## src/rtl/execute_stage_mc.sv

```systemverilog
// execute_stage_mc: execute stage with valid/ready handshake, flush, operand forwarding
// and an iterative RV32M/RV64M multiply/divide unit beside the single-cycle ALU.
module execute_stage_mc #(
    parameter int WIDTH     = 32,
    parameter int REG_W     = 5,
    parameter bit MULDIV_EN = 1
) (
    input  logic             clk_i,
    input  logic             rst_ni,
    input  logic             flush_i,
    input  logic             in_v_i,
    output logic             in_ready_o,
    input  logic [WIDTH-1:0] pc_i,
    input  logic [WIDTH-1:0] rs1_data_i,
    input  logic [WIDTH-1:0] rs2_data_i,
    input  logic [WIDTH-1:0] imm_i,
    input  logic [REG_W-1:0] rd_i,
    input  logic [2:0]       funct3_i,
    input  logic             alt_i,
    input  logic             imm_v_i,
    input  logic             rs1_pc_sel_i,
    input  logic             imm_pass_i,
    input  logic             m_v_i,
    input  logic             fwd_ex_rs1_i,
    input  logic             fwd_ex_rs2_i,
    input  logic             fwd_mem_rs1_i,
    input  logic             fwd_mem_rs2_i,
    input  logic [WIDTH-1:0] mem_result_i,
    output logic             out_v_o,
    input  logic             out_ready_i,
    output logic [REG_W-1:0] out_rd_o,
    output logic [WIDTH-1:0] out_result_o,
    output logic [WIDTH-1:0] out_data_o,
    output logic             busy_o
);
    localparam int SH = $clog2(WIDTH);
    typedef enum logic [1:0] {IDLE, BUSY, DONE} state_t;
    state_t             state;
    logic [SH-1:0]      cnt;
    logic [WIDTH-1:0]   fwd_rs1, fwd_rs2, op_a, op_b, alu_raw, alu_res, sra;
    logic [WIDTH-1:0]   hi, lo, mc, md_data, md_res, quo, rem, abs_a, abs_b, div_diff;
    logic [2:0]         md_op;
    logic [REG_W-1:0]   md_rd;
    logic               sa, sb, dz, accept, md_accept, a_signed, b_signed, sign_a, sign_b, div_ge;
    logic [WIDTH:0]     mul_sum, div_rs;
    logic [2*WIDTH-1:0] prod;
    assign in_ready_o = state == IDLE && (!out_v_o || out_ready_i);
    assign accept     = in_v_i && in_ready_o && !flush_i;
    assign md_accept  = accept && m_v_i && MULDIV_EN;
    // Execute-stage forwarding wins over memory-stage forwarding because it is younger.
    always_comb begin
        fwd_rs1 = fwd_ex_rs1_i ? out_result_o : fwd_mem_rs1_i ? mem_result_i : rs1_data_i;
        fwd_rs2 = fwd_ex_rs2_i ? out_result_o : fwd_mem_rs2_i ? mem_result_i : rs2_data_i;
        op_a    = rs1_pc_sel_i ? pc_i : fwd_rs1;
        op_b    = imm_v_i ? imm_i : fwd_rs2;
        sra     = $signed(op_a) >>> op_b[SH-1:0];
        case (funct3_i)
            3'b000:  alu_raw = alt_i ? op_a - op_b : op_a + op_b;
            3'b001:  alu_raw = op_a << op_b[SH-1:0];
            3'b010:  alu_raw = {{(WIDTH-1){1'b0}}, $signed(op_a) < $signed(op_b)};
            3'b011:  alu_raw = {{(WIDTH-1){1'b0}}, op_a < op_b};
            3'b100:  alu_raw = op_a ^ op_b;
            3'b101:  alu_raw = alt_i ? sra : op_a >> op_b[SH-1:0];
            3'b110:  alu_raw = op_a | op_b;
            default: alu_raw = op_a & op_b;
        endcase
        alu_res  = imm_pass_i ? imm_i : alu_raw;
        a_signed = funct3_i != 3'b011 && funct3_i != 3'b101 && funct3_i != 3'b111;
        b_signed = funct3_i == 3'b000 || funct3_i == 3'b001 || funct3_i == 3'b100 || funct3_i == 3'b110;
        sign_a   = a_signed && op_a[WIDTH-1];
        sign_b   = b_signed && op_b[WIDTH-1];
        abs_a    = sign_a ? -op_a : op_a;
        abs_b    = sign_b ? -op_b : op_b;
        mul_sum  = {1'b0, hi} + (lo[0] ? {1'b0, mc} : {(WIDTH+1){1'b0}});
        div_rs   = {hi, lo[WIDTH-1]};
        div_ge   = div_rs >= {1'b0, mc};
        div_diff = div_rs[WIDTH-1:0] - mc;
        prod     = (sa ^ sb) ? -{hi, lo} : {hi, lo};
        // A zero divisor leaves an all-ones quotient, which must not be negated.
        quo      = (sa ^ sb) && !dz ? -lo : lo;
        rem      = sa ? -hi : hi;
        md_res   = md_op[2] ? (md_op[1] ? rem : quo) : (md_op == 3'b000 ? prod[WIDTH-1:0] : prod[2*WIDTH-1:WIDTH]);
    end
    always_ff @(posedge clk_i or negedge rst_ni) begin
        if (!rst_ni) begin
            state        <= IDLE;
            cnt          <= '0;
            busy_o       <= 1'b0;
            out_v_o      <= 1'b0;
            out_rd_o     <= '0;
            out_result_o <= '0;
            out_data_o   <= '0;
            hi           <= '0;
            lo           <= '0;
            mc           <= '0;
            md_op        <= '0;
            md_rd        <= '0;
            md_data      <= '0;
            sa           <= 1'b0;
            sb           <= 1'b0;
            dz           <= 1'b0;
        end else if (flush_i) begin
            state   <= IDLE;
            cnt     <= '0;
            busy_o  <= 1'b0;
            out_v_o <= 1'b0;
        end else begin
            if (accept && !md_accept) begin
                out_v_o      <= 1'b1;
                out_rd_o     <= rd_i;
                out_result_o <= alu_res;
                out_data_o   <= fwd_rs2;
            end else if (state == DONE && (!out_v_o || out_ready_i)) begin
                out_v_o      <= 1'b1;
                out_rd_o     <= md_rd;
                out_result_o <= md_res;
                out_data_o   <= md_data;
                state        <= IDLE;
            end else if (out_ready_i) begin
                out_v_o <= 1'b0;
            end
            if (md_accept) begin
                state   <= BUSY;
                busy_o  <= 1'b1;
                cnt     <= '0;
                md_op   <= funct3_i;
                md_rd   <= rd_i;
                md_data <= fwd_rs2;
                sa      <= sign_a;
                sb      <= sign_b;
                dz      <= op_b == '0;
                hi      <= '0;
                lo      <= funct3_i[2] ? abs_a : abs_b;
                mc      <= funct3_i[2] ? abs_b : abs_a;
            end
            // hi:lo is the product for multiply, remainder:quotient for divide.
            if (state == BUSY) begin
                cnt <= cnt + 1'b1;
                if (&cnt) begin
                    state  <= DONE;
                    busy_o <= 1'b0;
                end
                if (md_op[2]) begin
                    hi <= div_ge ? div_diff : div_rs[WIDTH-1:0];
                    lo <= {lo[WIDTH-2:0], div_ge};
                end else begin
                    {hi, lo} <= {mul_sum, lo[WIDTH-1:1]};
                end
            end
        end
    end
endmodule
```

## config.mk

```make
export PLATFORM = asap7
export DESIGN_NAME = execute_stage_mc
export DESIGN_NICKNAME = d
export VERILOG_FILES = /design/src/rtl/execute_stage_mc.sv
export SDC_FILE = /design/constraint.sdc
export NUM_CORES = 2
export LEC_CHECK = 0
export ABC_AREA = 1
export BUFFER_PORTS_ARGS = -buffer_cell BUFx4_ASAP7_75t_R
export CAP_MARGIN = 5
export CORE_ASPECT_RATIO = 1.75
export CORE_UTILIZATION = 55
export CORNER = TC
export CTS_BUF_LIST = BUFx8_ASAP7_75t_R
export DETAILED_ROUTE_END_ITERATION = 7
export GPL_TIMING_DRIVEN = 0
export PLACE_DENSITY = 0.86
export SLEW_MARGIN = 10
export SYNTH_ARGS = -nofsm -noshare
export SYNTH_HDL_FRONTEND = slang
export SYNTH_SLANG_ARGS = --single-unit
```

## constraint.sdc

```tcl
# times in ps, capacitances in fF
create_clock -name clk_i -period 810 [get_ports clk_i]
set_clock_uncertainty 20 [all_clocks]
set_input_delay 162 -clock clk_i [delete_from_list [all_inputs] [get_ports clk_i]]
set_output_delay 162 -clock clk_i [all_outputs]
set_load 5 [all_outputs]
```

## asap7_excerpts/config.mk

```make
# From asap7/config.mk (excerpt)
# A value set with ?= is a default, which the design's own settings replace.
export DONT_USE_CELLS          = *x1p*_ASAP7* *xp*_ASAP7*
export DONT_USE_CELLS          += SDF* ICG*
export MIN_ROUTING_LAYER       ?= M2
export MIN_CLK_ROUTING_LAYER   ?= M4
export MAX_ROUTING_LAYER       ?= M7
```

## asap7_excerpts/tech.lef

```lef
# From asap7/lef/asap7_tech_1x_201209.lef (excerpt)
LAYER M1
  TYPE ROUTING ;
  DIRECTION VERTICAL ;
  PITCH 0.036 ;
  WIDTH 0.018 ;
END M1
LAYER M2
  TYPE ROUTING ;
  DIRECTION HORIZONTAL ;
  WIDTH 0.018 ;
  PITCH 0.045 0.036 ;
END M2
LAYER M3
  TYPE ROUTING ;
  DIRECTION VERTICAL ;
  PITCH 0.036 ;
  WIDTH 0.018 ;
END M3
LAYER M4
  TYPE ROUTING ;
  DIRECTION HORIZONTAL ;
  PITCH 0.048 ;
  WIDTH 0.024 ;
END M4
LAYER M5
  TYPE ROUTING ;
  DIRECTION VERTICAL ;
  PITCH 0.048 ;
  WIDTH 0.024 ;
END M5
LAYER M6
  TYPE ROUTING ;
  DIRECTION HORIZONTAL ;
  PITCH 0.064 ;
  WIDTH 0.032 ;
END M6
LAYER M7
  TYPE ROUTING ;
  DIRECTION VERTICAL ;
  PITCH 0.064 ;
  WIDTH 0.032 ;
  TYPE ROUTING ;
  DIRECTION VERTICAL ;
END M7
# From asap7/lef/asap7sc7p5t_28_R_1x_220121a.lef (excerpt)
SITE asap7sc7p5t
  CLASS CORE ;
  SIZE 0.054 BY 0.270 ;
END asap7sc7p5t
```

## asap7_excerpts/setRC.tcl

```tcl
# From asap7/setRC.tcl (excerpt)
# kohm/um and fF/um, for estimates until the routed wires are extracted.
set_layer_rc -layer M2 -resistance 4.62311E-02 -capacitance 1.84542E-01
set_layer_rc -layer M3 -resistance 3.63251E-02 -capacitance 1.53955E-01
set_layer_rc -layer M4 -resistance 2.03083E-02 -capacitance 1.89434E-01
set_layer_rc -layer M5 -resistance 1.93005E-02 -capacitance 1.71593E-01
set_layer_rc -layer M6 -resistance 1.18619E-02 -capacitance 1.76146E-01
set_layer_rc -layer M7 -resistance 1.25311E-02 -capacitance 1.47030E-01
set_wire_rc -signal -resistance 3.23151E-02 -capacitance 1.73323E-01
set_wire_rc -clock -resistance 5.13971E-02 -capacitance 1.44549E-01
```

## asap7_excerpts/cells.lib

```liberty
/* Parts of the Liberty data used for synthesis and timing (excerpt, values as in the source). It
   holds, for a selection of cell families, the type with the most instances after synthesis. Some
   cells of the worst setup path after layout are included. Delay tables are given for some arcs of
   that path, cut to the rows and columns near its slews and loads. Further tables are examples,
   with their first few index points only. Units and nominal conditions, the same in each file, are
   given once. Other cells, attributes and tables are omitted. */
/* asap7/lib/NLDM/asap7sc7p5t_AO_RVT_TT_nldm_211120.lib.gz */
library (asap7sc7p5t_AO_RVT_TT_nldm_211120) {
  delay_model : table_lookup;
  capacitive_load_unit (1,ff);
  leakage_power_unit : "1pW";
  time_unit : "1ps";
  voltage_unit : "1V";
  input_threshold_pct_fall : 50;
  input_threshold_pct_rise : 50;
  nom_temperature : 25;
  nom_voltage : 0.7;
  output_threshold_pct_fall : 50;
  output_threshold_pct_rise : 50;
  slew_lower_threshold_pct_fall : 10;
  slew_lower_threshold_pct_rise : 10;
  slew_upper_threshold_pct_fall : 90;
  slew_upper_threshold_pct_rise : 90;
  operating_conditions (PVT_0P7V_25C) {
    process : 1;
    temperature : 25;
    voltage : 0.7;
  }
  lu_table_template (delay_template_7x7_x1) {
    variable_1 : input_net_transition;
    variable_2 : total_output_net_capacitance;
  }
  power_lut_template (power_template_7x7_x1) {
    variable_1 : input_transition_time;
    variable_2 : total_output_net_capacitance;
  }
  cell (AO21x1_ASAP7_75t_R) {
    area : 0.08748;
    leakage_power () {
      value : 121.333;
    }
    pin (Y) {
      direction : output;
      function : "(A1 * A2) + (B)";
      max_capacitance : 46.08;
      internal_power () {
        related_pin : "B";
        when : "(!A1 * !A2)";
        rise_power (power_template_7x7_x1) {
          index_1 ("5, 10, 20");
          index_2 ("0.72, 1.44");
          values ( \
            "0.101072, 0.105126", \
            "0.096912, 0.100737", \
            "0.092836, 0.0960597" \
          );
        }
      }
    }
    pin (A1) {
      direction : input;
      capacitance : 0.556025;
    }
    pin (A2) {
      direction : input;
      capacitance : 0.57002;
    }
    pin (B) {
      direction : input;
      capacitance : 0.570737;
    }
  }
  cell (AOI21x1_ASAP7_75t_R) {
    area : 0.11664;
    pin (Y) {
      direction : output;
      function : "(!A1 * !B) + (!A2 * !B)";
      max_capacitance : 23.04;
      timing () {
        related_pin : "A2";
        timing_sense : negative_unate;
        timing_type : combinational;
        cell_fall (delay_template_7x7_x1) {
          index_1 ("20, 40");
          index_2 ("0.72, 1.44, 2.88");
          values ( \
            "10.9649, 13.3614, 17.7008", \
            "13.8808, 16.7794, 21.8327" \
          );
        }
      }
    }
    pin (A1) {
      direction : input;
      capacitance : 1.11252;
    }
    pin (A2) {
      direction : input;
      capacitance : 0.963289;
    }
    pin (B) {
      direction : input;
      capacitance : 1.13437;
    }
  }
}
/* asap7/lib/NLDM/asap7sc7p5t_INVBUF_RVT_TT_nldm_220122.lib.gz */
library (asap7sc7p5t_INVBUF_RVT_TT_nldm_211120) {
  lu_table_template (delay_template_7x7_x1) {
    variable_1 : input_net_transition;
    variable_2 : total_output_net_capacitance;
  }
  cell (BUFx2_ASAP7_75t_R) {
    area : 0.0729;
    pin (Y) {
      direction : output;
      function : "A";
      max_capacitance : 92.16;
      timing () {
        related_pin : "A";
        timing_sense : positive_unate;
        timing_type : combinational;
        cell_fall (delay_template_7x7_x1) {
          index_1 ("80, 160");
          index_2 ("11.52, 23.04");
          values ( \
            "57.9234, 76.8625", \
            "71.2342, 90.1515" \
          );
        }
      }
    }
    pin (A) {
      direction : input;
      capacitance : 0.534279;
    }
  }
  cell (INVx1_ASAP7_75t_R) {
    area : 0.04374;
    leakage_power () {
      value : 51.1588;
    }
    pin (Y) {
      direction : output;
      function : "!A";
      max_capacitance : 46.08;
      timing () {
        related_pin : "A";
        timing_sense : negative_unate;
        timing_type : combinational;
        cell_fall (delay_template_7x7_x1) {
          index_1 ("20, 40, 80");
          index_2 ("0.72, 1.44, 2.88, 5.76, 11.52");
          values ( \
            "10.1061, 13.3743, 18.4017, 27.697, 46.399", \
            "13.269, 17.8226, 24.5832, 35.049, 53.655", \
            "17.3575, 23.7179, 33.1966, 47.1425, 68.0362" \
          );
        }
      }
    }
    pin (A) {
      direction : input;
      capacitance : 0.619928;
    }
  }
}
/* asap7/lib/NLDM/asap7sc7p5t_OA_RVT_TT_nldm_211120.lib.gz */
library (asap7sc7p5t_OA_RVT_TT_nldm_211120) {
  lu_table_template (delay_template_7x7_x1) {
    variable_1 : input_net_transition;
    variable_2 : total_output_net_capacitance;
  }
  cell (OAI21x1_ASAP7_75t_R) {
    area : 0.11664;
    pin (Y) {
      direction : output;
      function : "(!A1 * !A2) + (!B)";
      max_capacitance : 46.08;
      timing () {
        related_pin : "A2";
        timing_sense : negative_unate;
        timing_type : combinational;
        cell_rise (delay_template_7x7_x1) {
          index_1 ("5, 10, 20, 40, 80, 160");
          index_2 ("0.72, 1.44, 2.88, 5.76");
          values ( \
            "10.3322, 13.1683, 18.7966, 29.9517", \
            "11.6909, 14.5349, 20.1832, 31.3675", \
            "14.1583, 17.2087, 22.8561, 34.0502", \
            "17.7709, 21.4119, 27.9083, 39.3948", \
            "22.9054, 27.3503, 35.5232, 49.1045", \
            "29.9966, 36.0839, 46.4939, 63.1631" \
          );
        }
      }
    }
    pin (A1) {
      direction : input;
      capacitance : 1.1124;
    }
    pin (A2) {
      direction : input;
      capacitance : 0.952497;
    }
    pin (B) {
      direction : input;
      capacitance : 1.25069;
    }
  }
}
/* asap7/lib/NLDM/asap7sc7p5t_SIMPLE_RVT_TT_nldm_211120.lib.gz */
library (asap7sc7p5t_SIMPLE_RVT_TT_nldm_211120) {
  power_lut_template (power_template_7x7_x1) {
    variable_1 : input_transition_time;
    variable_2 : total_output_net_capacitance;
  }
  cell (NAND2x1_ASAP7_75t_R) {
    area : 0.08748;
    leakage_power () {
      value : 91.2355;
    }
    pin (Y) {
      direction : output;
      function : "(!A) + (!B)";
      max_capacitance : 46.08;
      internal_power () {
        related_pin : "B";
        rise_power (power_template_7x7_x1) {
          index_1 ("5, 10, 20");
          index_2 ("0.72, 1.44");
          values ( \
            "0.193895, 0.201608", \
            "0.186267, 0.19231", \
            "0.178721, 0.183319" \
          );
        }
      }
    }
    pin (A) {
      direction : input;
      capacitance : 0.990183;
    }
    pin (B) {
      direction : input;
      capacitance : 0.990331;
    }
  }
}
```

== Word-level counts from Yosys, hierarchy flattened ==
Cells that the tools add are included.
Storage, ports and cells
  register bits: 217
  bits of input ports: 182
Cells by class
  bitwise logic cells: 5
  $add $sub $neg: 10
  equality and inequality tests: 11
  multiplexer cells: 51
  order comparisons: 3
  shifts and indexed selects: 3
  reduce and logical (&&, ||, !) cells: 31
Operator list (count)
  $mux 32: 30
  $pmux 32 s7: 1
  $neg 32->32: 4
  $lt 32x32->1: 2
  $mux 64: 1
  $neg 64->64: 1
  $sub 32x32->32: 2
  $add 32x32->33: 1
  $ge 33x32->1: 1
  $add 32x32->32: 1
  $and 32x32->32: 1
  $logic_not 32->1: 1
  $or 32x32->32: 1
  $shl 32x5->32: 1
  $shr 32x5->32: 1
  $sshr 32x5->32: 1
  $xor 32x32->32: 1
  $mux 5: 5
  $mux 2: 6
  $logic_and 1x1->1: 11
  $eq 3x3->1 const B: 3
  $mux 1: 8
  $eq 3x2->1 const B: 2
  $logic_not 3->1: 2
  other kinds (16): 26

== Longest topological paths before layout ==
  word-level depth: 13
  depth in mapped cells: 23
  depth with buffers taken out: 20

== Worst setup path before layout ==
OpenSTA, ideal clock, no wires.
  path kind: in2reg
  start point: input port fwd_mem_rs2_i
  end point: register out_result_o[18]
  path slack: 127.1 ps
  arrival time: 638.6 ps
  stages: 23
  buffers on the path: 4
  setup time: 24.3 ps
  data required time: 765.7 ps
  cell sequence: BUFx6f -> INVx5 -> BUFx12f -> NAND2x1 -> AOI21x1 -> AOI21x1 -> INVx1 -> BUFx2 -> BUFx3 -> FAx1 -> AO21x1 -> AOI21x1 -> OAI21x1 -> INVx1 -> NOR2x2 -> NOR2x2 -> OAI21x1 -> INVx1 -> NOR3x1 -> OAI21x1 -> NAND2x1 -> AOI21x1 -> OAI21x1
On the way
  word-level cells in the longest chain between the ends: 8
  elaborated cells between the ends (all ways): 16
  classes of those cells: add/sub (2); shift (3); mux (8); bitwise (3)
RTL lines
  start, declared: line 27  | input logic fwd_mem_rs2_i,
  $mux 32 (*) (2 in a row): line 53  | fwd_rs2 = fwd_ex_rs2_i ? out_result_o : fwd_mem_rs2_i ? mem_result_i : rs2_data_i;
  $mux 32 (*): line 55  | op_b = imm_v_i ? imm_i : fwd_rs2;
  $add 32x32->32, or another cell as far along: line 58  | 3'b000: alu_raw = alt_i ? op_a - op_b : op_a + op_b;
  $mux 32 (on tied branches): line 58, 63
  $pmux 32 s7 (*): line 57  | case (funct3_i)
  $mux 32 (*): line 67  | alu_res = imm_pass_i ? imm_i : alu_raw;
  $mux 32 (*): line 108  | if (accept && !md_accept) begin
  end signal, assigned: line 111  | out_result_o <= alu_res;
  end signal, assigned: line 116  | out_result_o <= md_res;
  end, declared: line 32  | output logic [WIDTH-1:0] out_result_o,
Every way passes the cells marked *; elsewhere a longest branch is shown, timed or not.
A chain may end at the register's enable or synchronous reset.

== Worst setup path in the final report ==
Ends and elaborated chain as after synthesis.

== Use of the excerpt's cells after synthesis ==
Cells by type
  AO21x1: count 653, total area 57.124 um^2
  INVx1: count 578, total area 25.282 um^2
  NAND2x1: count 518, total area 45.315 um^2
  AOI21x1: count 454, total area 52.955 um^2
  OAI21x1: count 435, total area 50.738 um^2
  BUFx2: count 261, total area 19.027 um^2
  other types (45): count 2258, total area 301.573 um^2
  total: count 5157, total area 552.013 um^2

== Slew, load and delay along the final worst setup path ==
Loads are pin plus wire capacitance. Wire resistance can move a delay away from a plain table lookup.
Start of the path
  path kind: in2reg
  input arrival: 162.0 ps
Arcs
  BUFx6f: pins A to Y, transitions rise to rise, wire delay to the input 0.2 ps, input transition 0.7 ps, fanout 6, load capacitance 8.69 fF, arc delay 17.0 ps, arrival at the output 179.2 ps
  INVx5: pins A to Y, transitions rise to fall, wire delay to the input 1.7 ps, input transition 18.9 ps, fanout 5, load capacitance 8.12 fF, arc delay 13.1 ps, arrival at the output 194.0 ps
  BUFx12f: pins A to Y, transitions fall to fall, wire delay to the input 0.6 ps, input transition 16.5 ps, fanout 10, load capacitance 13.38 fF, arc delay 21.9 ps, arrival at the output 216.5 ps
  NAND2x1: pins B to Y, transitions fall to rise, wire delay to the input 3.8 ps, input transition 18.7 ps, fanout 1, load capacitance 1.19 fF, arc delay 15.1 ps, arrival at the output 235.4 ps
  AOI21x1: pins A1 to Y, transitions rise to fall, wire delay to the input 0.1 ps, input transition 17.6 ps, fanout 3, load capacitance 5.82 fF, arc delay 26.2 ps, arrival at the output 261.7 ps
  AOI21x1: pins A2 to Y, transitions fall to rise, wire delay to the input 0.4 ps, input transition 43.1 ps, fanout 7, load capacitance 8.01 fF, arc delay 48.3 ps, arrival at the output 310.3 ps
  INVx1: pins A to Y, transitions rise to fall, wire delay to the input 0.5 ps, input transition 80.0 ps, fanout 8, load capacitance 9.36 fF, arc delay 57.8 ps, arrival at the output 368.6 ps
  BUFx2: pins A to Y, transitions fall to fall, wire delay to the input 4.7 ps, input transition 84.5 ps, fanout 10, load capacitance 11.75 fF, arc delay 56.7 ps, arrival at the output 430.1 ps
  BUFx3: pins A to Y, transitions fall to fall, wire delay to the input 1.1 ps, input transition 49.8 ps, fanout 11, load capacitance 14.90 fF, arc delay 44.8 ps, arrival at the output 476.0 ps
  FAx1: pins A to CON, transitions fall to rise, wire delay to the input 5.7 ps, input transition 45.2 ps, fanout 2, load capacitance 1.79 fF, arc delay 39.0 ps, arrival at the output 520.8 ps
  AO21x1: pins B to Y, transitions rise to rise, wire delay to the input 0.1 ps, input transition 53.5 ps, fanout 1, load capacitance 1.52 fF, arc delay 27.9 ps, arrival at the output 548.8 ps
  AOI21x1: pins A1 to Y, transitions rise to fall, wire delay to the input 0.2 ps, input transition 19.6 ps, fanout 4, load capacitance 6.18 fF, arc delay 27.7 ps, arrival at the output 576.7 ps
  OAI21x1: pins A2 to Y, transitions fall to rise, wire delay to the input 1.7 ps, input transition 46.4 ps, fanout 3, load capacitance 4.53 fF, arc delay 35.5 ps, arrival at the output 613.9 ps
  INVx1: pins A to Y, transitions rise to fall, wire delay to the input 1.2 ps, input transition 51.6 ps, fanout 2, load capacitance 3.19 fF, arc delay 28.2 ps, arrival at the output 643.4 ps
  NOR2x2: pins B to Y, transitions fall to rise, wire delay to the input 0.2 ps, input transition 33.2 ps, fanout 2, load capacitance 3.24 fF, arc delay 19.8 ps, arrival at the output 663.3 ps
  NOR2x2: pins B to Y, transitions rise to fall, wire delay to the input 0.2 ps, input transition 24.5 ps, fanout 3, load capacitance 3.06 fF, arc delay 16.3 ps, arrival at the output 679.8 ps
  OAI21x1: pins A2 to Y, transitions fall to rise, wire delay to the input 0.3 ps, input transition 23.5 ps, fanout 2, load capacitance 2.03 fF, arc delay 20.3 ps, arrival at the output 700.4 ps
  INVx1: pins A to Y, transitions rise to fall, wire delay to the input 0.1 ps, input transition 28.2 ps, fanout 1, load capacitance 1.44 fF, arc delay 15.1 ps, arrival at the output 715.6 ps
  NOR3x1: pins B to Y, transitions fall to rise, wire delay to the input 0.1 ps, input transition 16.6 ps, fanout 1, load capacitance 1.23 fF, arc delay 16.5 ps, arrival at the output 732.2 ps
  OAI21x1: pins A2 to Y, transitions rise to fall, wire delay to the input 0.1 ps, input transition 23.8 ps, fanout 1, load capacitance 3.48 fF, arc delay 20.1 ps, arrival at the output 752.4 ps
  NAND2x1: pins B to Y, transitions fall to rise, wire delay to the input 0.7 ps, input transition 41.6 ps, fanout 1, load capacitance 1.03 fF, arc delay 20.1 ps, arrival at the output 773.2 ps
  AOI21x1: pins A2 to Y, transitions rise to fall, wire delay to the input 0.1 ps, input transition 23.9 ps, fanout 1, load capacitance 1.04 fF, arc delay 12.6 ps, arrival at the output 785.9 ps
  OAI21x1: pins A2 to Y, transitions fall to rise, wire delay to the input 0.1 ps, input transition 14.1 ps, fanout 1, load capacitance 0.86 fF, arc delay 13.2 ps, arrival at the output 799.2 ps
End of the path
  arrival time: 799.3 ps
  data required time: 857.7 ps
  path slack: 58.4 ps

==> summary.txt <==
drt total wl - 22,400 um
Antenna Violating Nets Remaining - 0
std cell rows - 154
global placer's final weighted congestion - 0.920
final hold viol count - 0
total congestion overflow - 0
most used standard cell by instance count after synthesis - AO21x1
most frequent cells after synthesis - 653 x AO21x1, 578 x INVx1, 518 x NAND2x1, 480 x NOR2x1, 454 x AOI21x1
clock sink count - 217
area grow syn2layout - 9.06%
initial standard-cell utilization of the core - 55.5%
syn_area_per_cell - 0.107 sq um
total global routing track utilization - 22.7%
path category of the worst min-delay check - flop to flop
final net count - 5,835
Setup Viol. Count Final - 0
final critical-path required period - 752 ps
required time of the critical path - 858 ps
clock input transition at the sequential cells of the worst setup and hold paths - 20 ps
clock latency at the later pin of the worst-skew pair - 90 ps
via count of the first global-routing pass - 47,456
max_slew headroom - 32.9%
Synth area leaders - DFFASRHQNx1 15%, AO21x1 10%, AOI21x1 9.6%
sequential fraction of the synthesis area - 14.9%
clock tree root driver cell - BUFx8
Setup Crit Path Kind - primary input to flop
Power Dens Cells - 5460 mW/mm^2
number of buffers inserted for hold repair after clock tree synthesis - 0
routed vias/inst - 8.94
fraction of post-synthesis cell area in the top cell type by area - 14.9%
Synth Instances - 5,157
final critical-path share of the clock period - 92.8%
antenna diode instance count - 0
leading register cell type out of synthesis - DFFASRHQNx1
H-Tree Level Count - 1
area enclosed by the die boundary - 0.00114 sq mm
top cell type by total area after synthesis - DFFASRHQNx1
number of gates resized after cts - 0
die height - 43.9 um
count of unique library cells instantiated by Yosys - 51
Async SR Flop Fraction - 100%
Setup TNS - 0 ps
First-pass DRT Iterations - 5
result of the run - complete, no violations
measured slew at the worst slew-check pin - 215 ps
cell type of the slowest stage on the worst timing path - INVx1
post-synthesis instance area - 552 sq um
Max Clock Freq - 1330 MHz
number of buffers added by the clock tree synthesis step - 24
routed len/inst - 3.75 um
number of storage elements in the synthesis netlist - 217
Max-cap violations - 0
arrival time of data at the critical path endpoint - 799 ps
maximum number of pins on one net before global-route repair - 93
clock tree from TritonCTS - built
LEAKAGE - 456 nW
horizontal extent of the die - 25.9 um
number of buffers inserted by port buffering - 247
total count of max-transition violations in the final report - 0
unrepaired setup endpoints after global routing - no
worst hold margin - 44.6 ps
worst hold path cell count - 1
Critical Path Start Type - primary input
iteration-0 DRC count of the detailed router - 1,177
Post-Route Utilization - 60.5%
Synthesis Warnings - 1
sum of internal, switching and leakage power - 3.29 mW
final-layout fill cell count - 5,366
first-pass GRT wire length - 30,500 um
postcts setup bufs - 0
CP endpoint kind - flop
area of the placeable core - 995 sq um
sequence of cells on the critical path - BUFx6f, INVx5, BUFx12f, NAND2x1, AOI21x1, AOI21x1, INVx1, BUFx2, BUFx3, FAx1, AO21x1, AOI21x1, OAI21x1, INVx1, NOR2x2, NOR2x2, OAI21x1, INVx1, NOR3x1, OAI21x1, NAND2x1, AOI21x1, OAI21x1
Worst path max stage delay - 58 ps
DPL Wire Length - 19,100 um
maximum fanout along the worst path - 11
number of design rule violations left after detail routing - 0
VDD IR-drop max - 1.86 mV
reg2reg path depth - 19
fraction of layout instances using a drive strength above 1 - 29.1%
number of top-level pins - 254
number of buffers on the longest clock path - 3
via count - 53,416
[cells by family after synthesis]
logic type               count (synthesis)  share of synthesized area [%]
AO/OA/AOI/OAI                         2015                           39.3
XOR/XNOR                               234                           6.80
adder cells (fa/ha/maj)                 16                          0.446
buffers and inverters                  915                           9.44
flip-flops                             217                           14.9
other                                    1                        0.00792
AND/OR/NAND/NOR                       1759                           29.1
[worst paths after layout]
path,to,start,slack [ps]
setup / recovery,out_result_o[18],fwd_mem_rs2_i,58
min in group asynchronous,hi[31],rst_ni,58
hold / removal,out_result_o[1],out_result_o[1],45
hold reg to reg,out_result_o[1],out_result_o[1],45
setup reg to reg,out_result_o[14],out_result_o[1],110
max in group asynchronous,md_op[1],rst_ni,566
[layout by cell type, fill, tap and decap left out, types with 29 or more instances in the layout]
master / instances
INVx1: 588
OA21x2: 258
NOR2x1: 480
AND3x1: 167
TIEHIx1: 217
NAND3x1: 29
XNOR2x2: 67
XOR2x2: 167
BUFx4: 249
BUFx2: 261
AO221x1: 44
AOI22x1: 39
OA211x2: 57
AND2x2: 406
DFFASRHQNx1: 217
AOI21x1: 454
OAI21x1: 435
AO21x1: 653
NAND2x1: 518
OR3x1: 60
[critical path, delay by kind of cell]
kind | cells | cell delay [ps]
AO/OA/AOI/OAI | 9 | 232
adder cells (fa/ha/maj) | 1 | 39
buffers and inverters | 8 | 255
AND/OR/NAND/NOR | 5 | 88
[per-stage QoR]
stage	cells	setup WS, ps	area [sq um]
final	5972	58.4	602
after global routing	5972	73.9	602
after CTS	5972	96.7	602
after detailed placement	5930	1.51	597
after global placement	5928	7.75	596
after floorplan	5373	127	561
[layout make-up]
class,count,area (sq um),share of cell area [%]
buffer,311,25.2,4.18
clock buffer,26,4.55,0.756
clock inverter,16,0.904,0.150
inverter,604,26.9,4.47
multi-input combinational,4024,418,69.4
sequential,217,82.3,13.7
tap,308,8.98,1.49
tie,217,9.49,1.58
timing repair buffer,249,26.2,4.34
[per-layer routing]
layer / up-vias / share of wire [%] / global-route usage [%] / routed length [um]
M1: 17972 / - / - / -
M2: 27241 / 21 / 36.2 / 4760
M3: 6187 / 47 / 46.4 / 10500
M4: 1796 / 14 / 6.09 / 3090
M5: 151 / 16 / 20.7 / 3530
M6: 69 / 0.59 / 0.273 / 133
M7: - / 1.9 / 3.54 / 415
[sequential cells by signal, indices dropped and copies added, names as in the netlist, 2 cells and up]
| name | cells |
|---|---|
| hi | 32 |
| md_rd | 5 |
| md_op | 3 |
| mc | 32 |
| lo | 32 |
| out_data_o | 32 |
| out_rd_o | 5 |
| out_result_o | 32 |
| state | 2 |
| md_data | 32 |
| cnt | 5 |
[report_power, final]
group          leakage [nW]  switching (mW)  internal [mW]
clock network          6.97           0.124          0.114
logic                   412            1.52           1.03
registers              37.0           0.105          0.392
total                   456            1.75           1.54
(Power assumes the default switching activity.)
